File: src/rtl/alu_pkg.sv
// Shared ALU definitions: the sequential-shifter state encoding, the ALU width,
// and the shift-amount saturation helper.
package alu_pkg;

    localparam int unsigned ALU_WIDTH = 8;

    typedef enum logic [1:0] {
        StIdle,
        StShift,
        StDone
    } shift_state_e;

    // Clamp a shift amount so that anything at or beyond the width shifts everything out.
    function automatic int unsigned min_shift(input int unsigned b, input int unsigned width);
        return (b >= width) ? width : b;
    endfunction

endpackage

File: src/rtl/shift_left_sequential.sv
// Multi-cycle logical left shifter: one bit per clock, zero fill from the LSB,
// with a start/busy/done handshake and the last bit shifted out reported as carry.
module shift_left_sequential
    import alu_pkg::*;
#(
    parameter int unsigned WIDTH = ALU_WIDTH,
    parameter int unsigned CNT_W = $clog2(WIDTH + 1)
) (
    input  logic             clk,
    input  logic             rst,
    input  logic             start,
    input  logic [WIDTH-1:0] a,
    input  logic [WIDTH-1:0] b,
    output logic [WIDTH-1:0] r,
    output logic             carry,
    output logic             busy,
    output logic             done
);

    shift_state_e     state_q;
    logic [WIDTH-1:0] acc_q;
    logic [CNT_W-1:0] cnt_q;
    logic             carry_q;
    logic             busy_q;
    logic             done_q;

    logic [CNT_W-1:0] n_sat;
    logic             accept;

    assign n_sat  = CNT_W'(min_shift(32'(b), WIDTH));
    assign accept = start && (state_q == StIdle || state_q == StDone);

    always_ff @(posedge clk) begin
        if (rst) begin
            state_q <= StIdle;
            acc_q   <= '0;
            cnt_q   <= '0;
            carry_q <= 1'b0;
            busy_q  <= 1'b0;
            done_q  <= 1'b0;
        end else begin
            busy_q <= 1'b0;
            done_q <= 1'b0;
            unique case (state_q)
                StIdle, StDone: begin
                    if (accept) begin
                        acc_q   <= a;
                        carry_q <= 1'b0;
                        cnt_q   <= n_sat;
                        if (n_sat == '0) begin
                            state_q <= StDone;
                            done_q  <= 1'b1;
                        end else begin
                            state_q <= StShift;
                            busy_q  <= 1'b1;
                        end
                    end else begin
                        state_q <= StIdle;
                    end
                end
                StShift: begin
                    acc_q   <= {acc_q[WIDTH-2:0], 1'b0};
                    carry_q <= acc_q[WIDTH-1];
                    cnt_q   <= cnt_q - 1'b1;
                    if (cnt_q == CNT_W'(1)) begin
                        state_q <= StDone;
                        done_q  <= 1'b1;
                    end else begin
                        busy_q  <= 1'b1;
                    end
                end
                default: begin
                    state_q <= StIdle;
                end
            endcase
        end
    end

    assign r     = acc_q;
    assign carry = carry_q;
    assign busy  = busy_q;
    assign done  = done_q;

endmodule

File: config.mk
export PLATFORM = ihp-sg13g2
export DESIGN_NAME = shift_left_sequential
export DESIGN_NICKNAME = d
export VERILOG_FILES = /design/src/rtl/alu_pkg.sv /design/src/rtl/shift_left_sequential.sv
export SDC_FILE = /design/constraint.sdc
export NUM_CORES = 1
export LEC_CHECK = 0
export ABC_AREA = 1
export BUFFER_PORTS_ARGS = -buffer_cell sg13g2_buf_2
export CAP_MARGIN = 20
export CORE_MARGIN = 25
export CORE_UTILIZATION = 40
export CTS_BUF_LIST = sg13g2_buf_8
export CTS_CLUSTER_SIZE = 8
export DETAILED_ROUTE_END_ITERATION = 16
export PLACE_DENSITY = 0.68
export SYNTH_ARGS = -nofsm -noshare
export SYNTH_HDL_FRONTEND = slang
export SYNTH_SLANG_ARGS = --single-unit
export TNS_END_PERCENT = 30
File: constraint.sdc
create_clock -name clk -period 1 [get_ports clk]
set_input_delay 0 -clock clk [delete_from_list [all_inputs] [get_ports clk]]
set_output_delay 0 -clock clk [all_outputs]
set_load 0.03 [all_outputs]
==> Word-level counts from Yosys, hierarchy flattened <==
Cells that the tools add are included.
{ "word_totals": {"ff_bits": 17, "in_bits": 19, "out_inout_bits": 11} }
{ "classes": {"n_addsub": 1, "n_lt_le_gt_ge": 1, "n_eq_ne": 5, "mux": 19, "n_reduce_logical": 7} }
{ "op_table": {"columns": ["op", "n"], "rows": [
  ["8-bit case mux with 2 select lines", 1],
  ["8-bit by 4-bit greater-or-equal comparator with 1-bit output (second input constant)", 1],
  ["4-bit two-way mux", 2],
  ["8-bit two-way mux", 1],
  ["4-bit case mux with 2 select lines", 1],
  ["1-bit two-way mux", 7],
  ["2-bit two-way mux", 3],
  ["1-bit case mux with 2 select lines", 3],
  ["4-bit by 1-bit == test with 1-bit output (second input constant)", 1],
  ["4-bit zero test", 1],
  ["2-bit inequality test (second input constant)", 2],
  ["2-bit case mux with 2 select lines", 1],
  ["4-bit by 1-bit subtractor with 4-bit output (second input constant)", 1],
  ["2-bit by 1-bit == test with 1-bit output (second input constant)", 1],
  ["2-bit == test (second input constant)", 1],
  ["2-bit zero test", 1],
  ["2-bit AND reduction", 1],
  ["2-bit nonzero test", 1],
  ["2-bit OR reduction", 1],
  ["1-bit logical AND", 1],
  ["1-bit logical OR", 1]
]} }

==> Depth between registers and ports, before layout <==
Gate-level depths: netlist of run 1.
{ "depth": {"depth_word": 6, "mapped_depth": 7} }

==> Worst setup path before layout of run 1 <==
No wires, ideal clock.
{ "synth_path": {"kind": "reg2reg", "from": "register state_q[0]", "to": "register acc_q[2], in the netlist r[2]", "setup_ns": 0.127, "arrival_ns": 0.611, "path_slack_ns": 0.263, "path_stages_with_launch": 7, "path_buffers": 1, "synth_period_minus_slack_ns": 0.737, "path_cell_list": "dfrbpq_1 -> inv_4 -> nand2_2 -> nand2_2 -> buf_8 -> nor2_2 -> nor3_2"} }
{ "synth_via": {"elab_chain_len": 5, "elab_cells_between_ends": 10} }
{ "synth_rtl": {"columns": ["item", "line", "source"], "rows": [
  ["start, declared", "shift_left_sequential.sv:20", "shift_state_e state_q;"],
  ["start signal, assigned", "shift_left_sequential.sv:35", "state_q <= StIdle;"],
  ["start signal, assigned", "shift_left_sequential.sv:51", "state_q <= StDone;"],
  ["start signal, assigned", "shift_left_sequential.sv:54", "state_q <= StShift;"],
  ["2-bit == test / 2-bit zero test (equally long branches)", "shift_left_sequential.sv:31, shift_left_sequential.sv:44", null],
  ["1-bit logical OR", "shift_left_sequential.sv:31", "assign accept = start && (state_q == StIdle || state_q == StDone);"],
  ["1-bit logical AND", "shift_left_sequential.sv:31", null],
  ["2-bit inequality test (no line)", null, null],
  ["2-bit AND reduction (no line)", null, null],
  ["end signal, assigned", "shift_left_sequential.sv:62", "acc_q <= {acc_q[WIDTH-2:0], 1'b0};"],
  ["end, declared", "shift_left_sequential.sv:21", "logic [WIDTH-1:0] acc_q;"]
]} }
Several ways; a longest one is shown, not always the timed one.
A chain may end at the register's enable or synchronous reset.

==> Final worst setup path of run 1 <==
{ "layout_path": {"from": "register state_q[0]", "to": "register acc_q[6], in the netlist r[6]"} }
Same word-level chain as after synthesis.

==> summary.txt, run 1 <==
Routing
  – Number of remaining DRC errors: 0
  – Initial DRC Count: 56
  – DR WL/cell: approximately 22 µm
  – DRT antenna net count: 0
  – Via Count: ~860
  – Vias per cell: 5.10
  – Detailed Routing Iterations Pass 1: 4
  – Routed wire length: between 3000 and 4000 µm

Global routing
  – Vias in the first global route: 922
  – Total grt overflow: 0
  – Largest net degree at the start of global routing: 9
  – Initial antenna violation count: 0
  – GRT Resource Usage Total: under 10%
  – First-pass GRT wire length: 5970 µm

Floorplanning
  – Initial Util: about two fifths
  – Num tapcells: 0
  – IO Pins: 30
  – Chip height: 116 µm
  – # rows: 17
  – Core area: ~4200 µm²
  – Total die area: 13500 µm²
  – Die boundary width: approximately 120 µm

STA
  – Max frequency: roughly 1100 MHz
  – Unrepaired setup endpoints after global routing: no
  – Worst slew margin: ~93%
  – Fin. Hold Viols: 0
  – Final min period: ~900 ps
  – Layout Skew: between 1 and 1.5 ps
  – Pins over their fanout limit: 0
  – Final setup violating endpoints: 0
  – Worst-Margin Slew: 165 ps
  – TNS Setup: 0 ps
  – Final max-slew violation count: 0
  – Final worst-path cycle share: 90.4%

Finish
  – Fill count: about 250
  – Fin nets: ~190
  – Multi-input logic area: 782 µm²
  – Layout cell share with drive strength beyond 1: 35.5%
  – Final Util: 54.0%
  – P&R area growth vs syn: 29.2%
  – Antenna diode count: 0
  – Storage cell area: about 830 µm²

Synthesis
  – Mapped cell area: between 1500 and 2000 µm²
  – Post-synthesis sequential area ratio: ~48%
  – Post-synthesis area per instance: around 15 µm²
  – Synthesized instance count: around 110
  – Synth warn: 1
  – Library cells used by synthesis: 20
  – Synth Register Bits: 17

Clocking
  – Hold_buf cts: 0
  – # resized after CTS: 0
  – Clock latency at the later pin of the worst-skew pair: around 140 ps
  – CTS Root Cell: buf_8
  – Clock buffer depth: 2
  – Post-CTS setup buffers: 0
  – Clock Sinks: 17
  – H-tree depth: 2
  – CTS tree: done
  – Clock transition at path regs: around 30 ps
  – Total CTS buffers: 5

Critical path
  – Startpoint Class: flop
  – Critical path fanouts, max: 8
  – Worst setup EP type: flop
  – WP data required: slightly above 1000 ps
  – CP Class: flop to flop
  – Worst path arrival time: 910 ps

Placement
  – Buffers added on ports: 29
  – Placer Congestion: roughly 0.51
  – DP Wirelength: a little over 3000 µm

Power and ir drop
  – Total power: 1.90 mW
  – VDD IR max: between 4 and 5 mV
  – Static leakage: roughly 130 nW
  – Cell Pwr Density: around 840 nW/µm²

Worst hold path
  – Hold Crit Class: input port to flop

Status
  – Status: complete, no violations

Job
  – Max-Cap Viols: 0
==> critical path, stage by stage (launching register included) <==
cell	delay, ps
dfrbpq_1	210
nand2_2	130
inv_2	100
buf_2	160
nor3_1	70
nor3_2	100
==> layout by cell type (no fill, tap or decap) <==
master     n
nand3_1    5
nand2_1   13
a22oi_1    2
nor3_2     7
inv_1      8
inv_4      1
tiehi     17
nor3_1    10
o21ai_1   10
nand2_2    4
a21o_1     1
buf_2     30
buf_1      4
nor2b_1    3
nor2_2     8
a21oi_1    9
buf_8      6
dfrbpq_1  17
nor2_1    10
inv_2      4
==> per-layer routing <==
layer / vias to the layer above / routed length, µm / GRT usage [%]
Metal1: 484 / - / -
Metal2: 370 / 2100 / 10.9
Metal3: 8 / 1560 / 6.08
Metal4: 0 / 38 / 0
Metal5: - / 0 / 0
==> cell usage after synthesis <==
cell type / n / area share [%]
nor2_2: 8 / 5.0
nand2_2: 4 / 2.5
buf_2: 1 / 0.52
nor2b_1: 3 / 1.6
nand2_1: 13 / 5.4
a21oi_1: 9 / 4.7
nor3_2: 7 / 6.5
buf_8: 2 / 2.7
inv_2: 4 / 1.7
nor3_1: 10 / 5.2
dfrbpq_1: 17 / 48
tiehi: 1 / 0.41
nand3_1: 5 / 2.6
a22oi_1: 2 / 1.2
inv_4: 1 / 0.62
a21o_1: 1 / 0.72
nor2_1: 10 / 4.1
o21ai_1: 10 / 5.2
inv_1: 5 / 1.6
buf_1: 1 / 0.41
==> registers in the layout (all words and copies together), names as in the netlist <==
| signal | count |
|---|---|
| busy | 1 |
| done | 1 |
| cnt_q | 4 |
| carry | 1 |
| r | 8 |
| state_q | 2 |
==> power breakdown <==
part	internal [mW]	switching, mW	total [mW]
Clock	0.377	0.194	0.571
Sequential	1.00	0.0378	1.04
Combinational	0.116	0.180	0.295
==> final cells by class <==
cell class / count / area share (%)
Clock buffer: 5 / 5.21
Clock inverter: 3 / 0.721
Inverter: 10 / 2.96
Multi-Input combinational cell: 82 / 34.5
Sequential cell: 17 / 36.8
Tie cell: 17 / 5.45
Timing Repair Buffer: 35 / 14.3
==> path summary, 6_finish.rpt <==
check                          start  depth (start not counted)                    end  slack [ps]
max          state_q[0]$_SDFFE_PP0P_                          5      r[6]$_SDFFE_PP0P_         100
min                             b[1]                          3  cnt_q[1]$_SDFFE_PP0P_          60
max reg2reg  state_q[0]$_SDFFE_PP0P_                          5      r[6]$_SDFFE_PP0P_         100
min reg2reg       carry$_SDFFE_PP0P_                          2     carry$_SDFFE_PP0P_         310
==> cells by family (layout without fill, tap and decap cells) <==
kind of cell	count (synthesis)	in the layout	synth area share [%]
buffers and inverters	14	53	7.45
AND/OR/NAND/NOR	60	60	32.8
other	1	17	0.414
AO/OA/AOI/OAI	22	22	11.8
flip-flops	17	17	47.5
==> per-stage QoR <==
step | cell area, µm² | cells | setup slack, ps | hold WS, ps
global route | 2260 | 169 | 35.6 | 70.6
CTS | 2260 | 169 | 95.5 | 55.8
detailed placement | 2130 | 161 | 109 | 205
global placement | 2130 | 161 | 187 | 199
floorplan | 1870 | 130 | 263 | 105
finish | 2260 | 169 | 95.7 | 59.2
No activity file was read; power rests on OpenSTA's default activity.
==> run 2, diff against run 1 <==
--- a/config.mk
+++ b/config.mk
@@ -14,6 +14,7 @@
 export CTS_CLUSTER_SIZE = 8
 export DETAILED_ROUTE_END_ITERATION = 16
 export PLACE_DENSITY = 0.68
+export RECOVER_POWER = 50
 export SYNTH_ARGS = -nofsm -noshare
 export SYNTH_HDL_FRONTEND = slang
 export SYNTH_SLANG_ARGS = --single-unit
==> run 2 against run 1 <==
- via count shrank 0.81%
- critical endpoint unchanged
- core utilization decreased by 0.48 points
- non-clock buffer count is the same
- worst hold slack about the same
- first-iteration DRC count fell by 18%
- global-route usage stayed put
- maximum frequency increased by 0.28%
- combinational power shrank 3%
- die area stayed put
- final cell count is the same
- sequential power hardly changed
==> summary.txt, run 2 (synthesis gave the netlist of run 1 again) <==
Power and ir drop
  – Static leakage: 130 nW
  – Switching Fraction: approximately 22%
  – P_sw: 410 µW
  – Cell Pwr Density: between 800 and 900 nW/µm²
  – Register share of total power: between 50% and 60%
  – Clk pwr share: 30.1%
  – Int Pwr: around 1.5 mW
  – Logic pwr share: between 15 and 20%
  – VDD IR max: 4.31 mV

Floorplanning
  – Core area: between 4000 and 5000 µm²
  – IO Pins: 30
  – Total die area: ~14000 µm²
  – Die boundary width: around 120 µm
  – Num tapcells: 0
  – # rows: 17
  – Chip height: 116 µm
  – Initial Util: between 40% and 50%

Finish
  – Antenna diode count: 0
  – Fin nets: roughly 190
  – Layout cell share with drive strength beyond 1: roughly 29%
  – Max reg flops: 8
  – P&R area growth vs syn: 28.1%
  – Most frequent cells in the layout: 19 x buf_2, 17 x dfrbpq_1, 17 x tiehi, 15 x buf_1, 13 x nand2_1
  – Commonest non-fill, non-tap cell in the layout: buf_2
  – Non-Filler Instances: 169

Critical path
  – Critical Path End: r[6]$_SDFFE_PP0P_
  – CP Class: flop to flop
  – Worst path arrival time: ~900 ps
  – CP Buf/Inv Count: 2
  – FF-to-FF path depth: 5
  – CP max-delay cell: dfrbpq_1
  – WP data required: 1010 ps
  – Crit path cell chain: nand2_2, inv_2, buf_2, nor3_1, nor3_2
  – Reg-to-reg critical path startpoint: state_q[0]$_SDFFE_PP0P_
  – Top Family by Delay on Critical Path: simple AND/OR/NAND/NOR gates
  – Flop-to-flop setup slack: 100 ps
  – Startpoint Class: flop
  – Critical path fanouts, max: 8
  – Worst setup EP type: flop
  – FF-to-FF End: r[6]$_SDFFE_PP0P_
  – Origin of the worst setup path: state_q[0]$_SDFFE_PP0P_
  – CP Depth: 5
  – Crit-path max cell delay: around 210 ps

Routing
  – DR WL/cell: 22.0 µm
  – Detailed Routing Iterations Pass 1: 4
  – Routed wire length: 3710 µm
  – Via Count: around 860
  – Number of remaining DRC errors: 0
  – Initial DRC Count: 46
  – DRT antenna net count: 0
  – Vias per cell: about 5

Placement
  – Pre-CTS WS: 109 ps
  – Placed cell count: between 150 and 200
  – Buffers added on ports: 29
  – Placer Congestion: between 0.5 and 0.6
  – DP Wirelength: between 3000 and 4000 µm

STA
  – Max frequency: 1110 MHz
  – Worst-Margin Slew: ~170 ps
  – Final max-slew violation count: 0
  – Final WS setup: slightly below 100 ps
  – Final worst-path cycle share: 90.2%
  – Layout Skew: about 1.1 ps
  – Final min period: about 900 ps
  – Final setup violating endpoints: 0
  – Unrepaired setup endpoints after global routing: no
  – Pins over their fanout limit: 0
  – Worst slew margin: approximately 93%
  – TNS Setup: 0 ps
  – Fin. Hold Viols: 0

Clocking
  – Clock transition at path regs: approximately 30 ps
  – Clock Sinks: 17
  – H-tree depth: 2
  – Total CTS buffers: 5
  – Hold_buf cts: 0
  – CTS Root Cell: buf_8
  – CTS tree: done
  – Post-CTS setup buffers: 0
  – # resized after CTS: 0
  – Clock buffer depth: 2
  – Clock latency at the later pin of the worst-skew pair: between 100 and 150 ps

Global routing
  – Largest net degree at the start of global routing: 9
  – First-pass GRT wire length: between 5000 and 6000 µm
  – Vias in the first global route: 922
  – Total grt overflow: 0
  – GRT Resource Usage Total: between 4 and 5%
  – Initial antenna violation count: 0

Job
  – Max-Cap Viols: 0

Worst hold path
  – Hold Crit Class: input port to flop

Status
  – Status: complete, no violations
==> run 2: cell count changes in the layout (fill, tap and decap cells not counted) <==
cell   previous run  this run
buf_1             4        15
buf_2            30        19
==> run 2: worst min path at each step <==
| stage | slack, ps | from | depth (start not counted) | to |
|---|---|---|---|---|
| 2_1_floorplan | 110 | b[1] | 2 | cnt_q[1]$_SDFFE_PP0P_ |
| 3_5_place_dp | 210 | b[1] | 3 | cnt_q[1]$_SDFFE_PP0P_ |
| 5_1_grt | 70 | b[1] | 3 | cnt_q[1]$_SDFFE_PP0P_ |
| 3_3_place_gp | 200 | b[1] | 3 | cnt_q[1]$_SDFFE_PP0P_ |
| 4_1_cts | 60 | b[1] | 3 | cnt_q[1]$_SDFFE_PP0P_ |
| 6_report | 60 | b[1] | 3 | cnt_q[1]$_SDFFE_PP0P_ |
==> run 2: through the flow <==
step                hold WS (ps)  area [µm²]  power [mW]  utilization (%)
floorplan                    105        1870        1.25                -
global placement             199        2130        1.33             50.8
detailed placement           205        2130        1.34             50.8
CTS                         55.8        2260        1.91             54.0
global route                70.6        2240        1.97             53.5
finish                      59.4        2240        1.90             53.5
==> run 2: routing by layer <==
| metal | global-route usage [%] | part of all wire, % | wire (µm) | vias up |
|---|---|---|---|---|
| Metal1 | - | - | - | 484 |
| Metal2 | 10.9 | 57 | 2110 | 363 |
| Metal3 | 6.08 | 42 | 1550 | 8 |
| Metal4 | 0 | 1.3 | 48 | 0 |
| Metal5 | 0 | 0 | 0 | - |
==> run 2: power groups by stage <==
| stage | registers, mW | logic, mW | clock network (mW) |
|---|---|---|---|
| after floorplan | 1.07 | 0.171 | 0 |
| after global placement | 1.04 | 0.288 | 0 |
| after detailed placement | 1.04 | 0.296 | 0 |
| after CTS | 1.04 | 0.298 | 0.579 |
| after global routing | 1.04 | 0.320 | 0.610 |
| final | 1.04 | 0.287 | 0.570 |
==> run 2: tightest hold or removal path, cell delays in order <==
cell     delay, ps
buf_2           60
nand2_1         50
a21oi_1         60
==> run 2: area by class of cell <==
cell class / count / area (µm²)
inverters: 10 / 67.1
clock inverters: 3 / 16.3
fillers: 260 / 1950
multi-input cells: 82 / 782
flip-flops and latches: 17 / 833
clock buffers: 5 / 118
tie cells: 17 / 123
repair buffers: 35 / 305
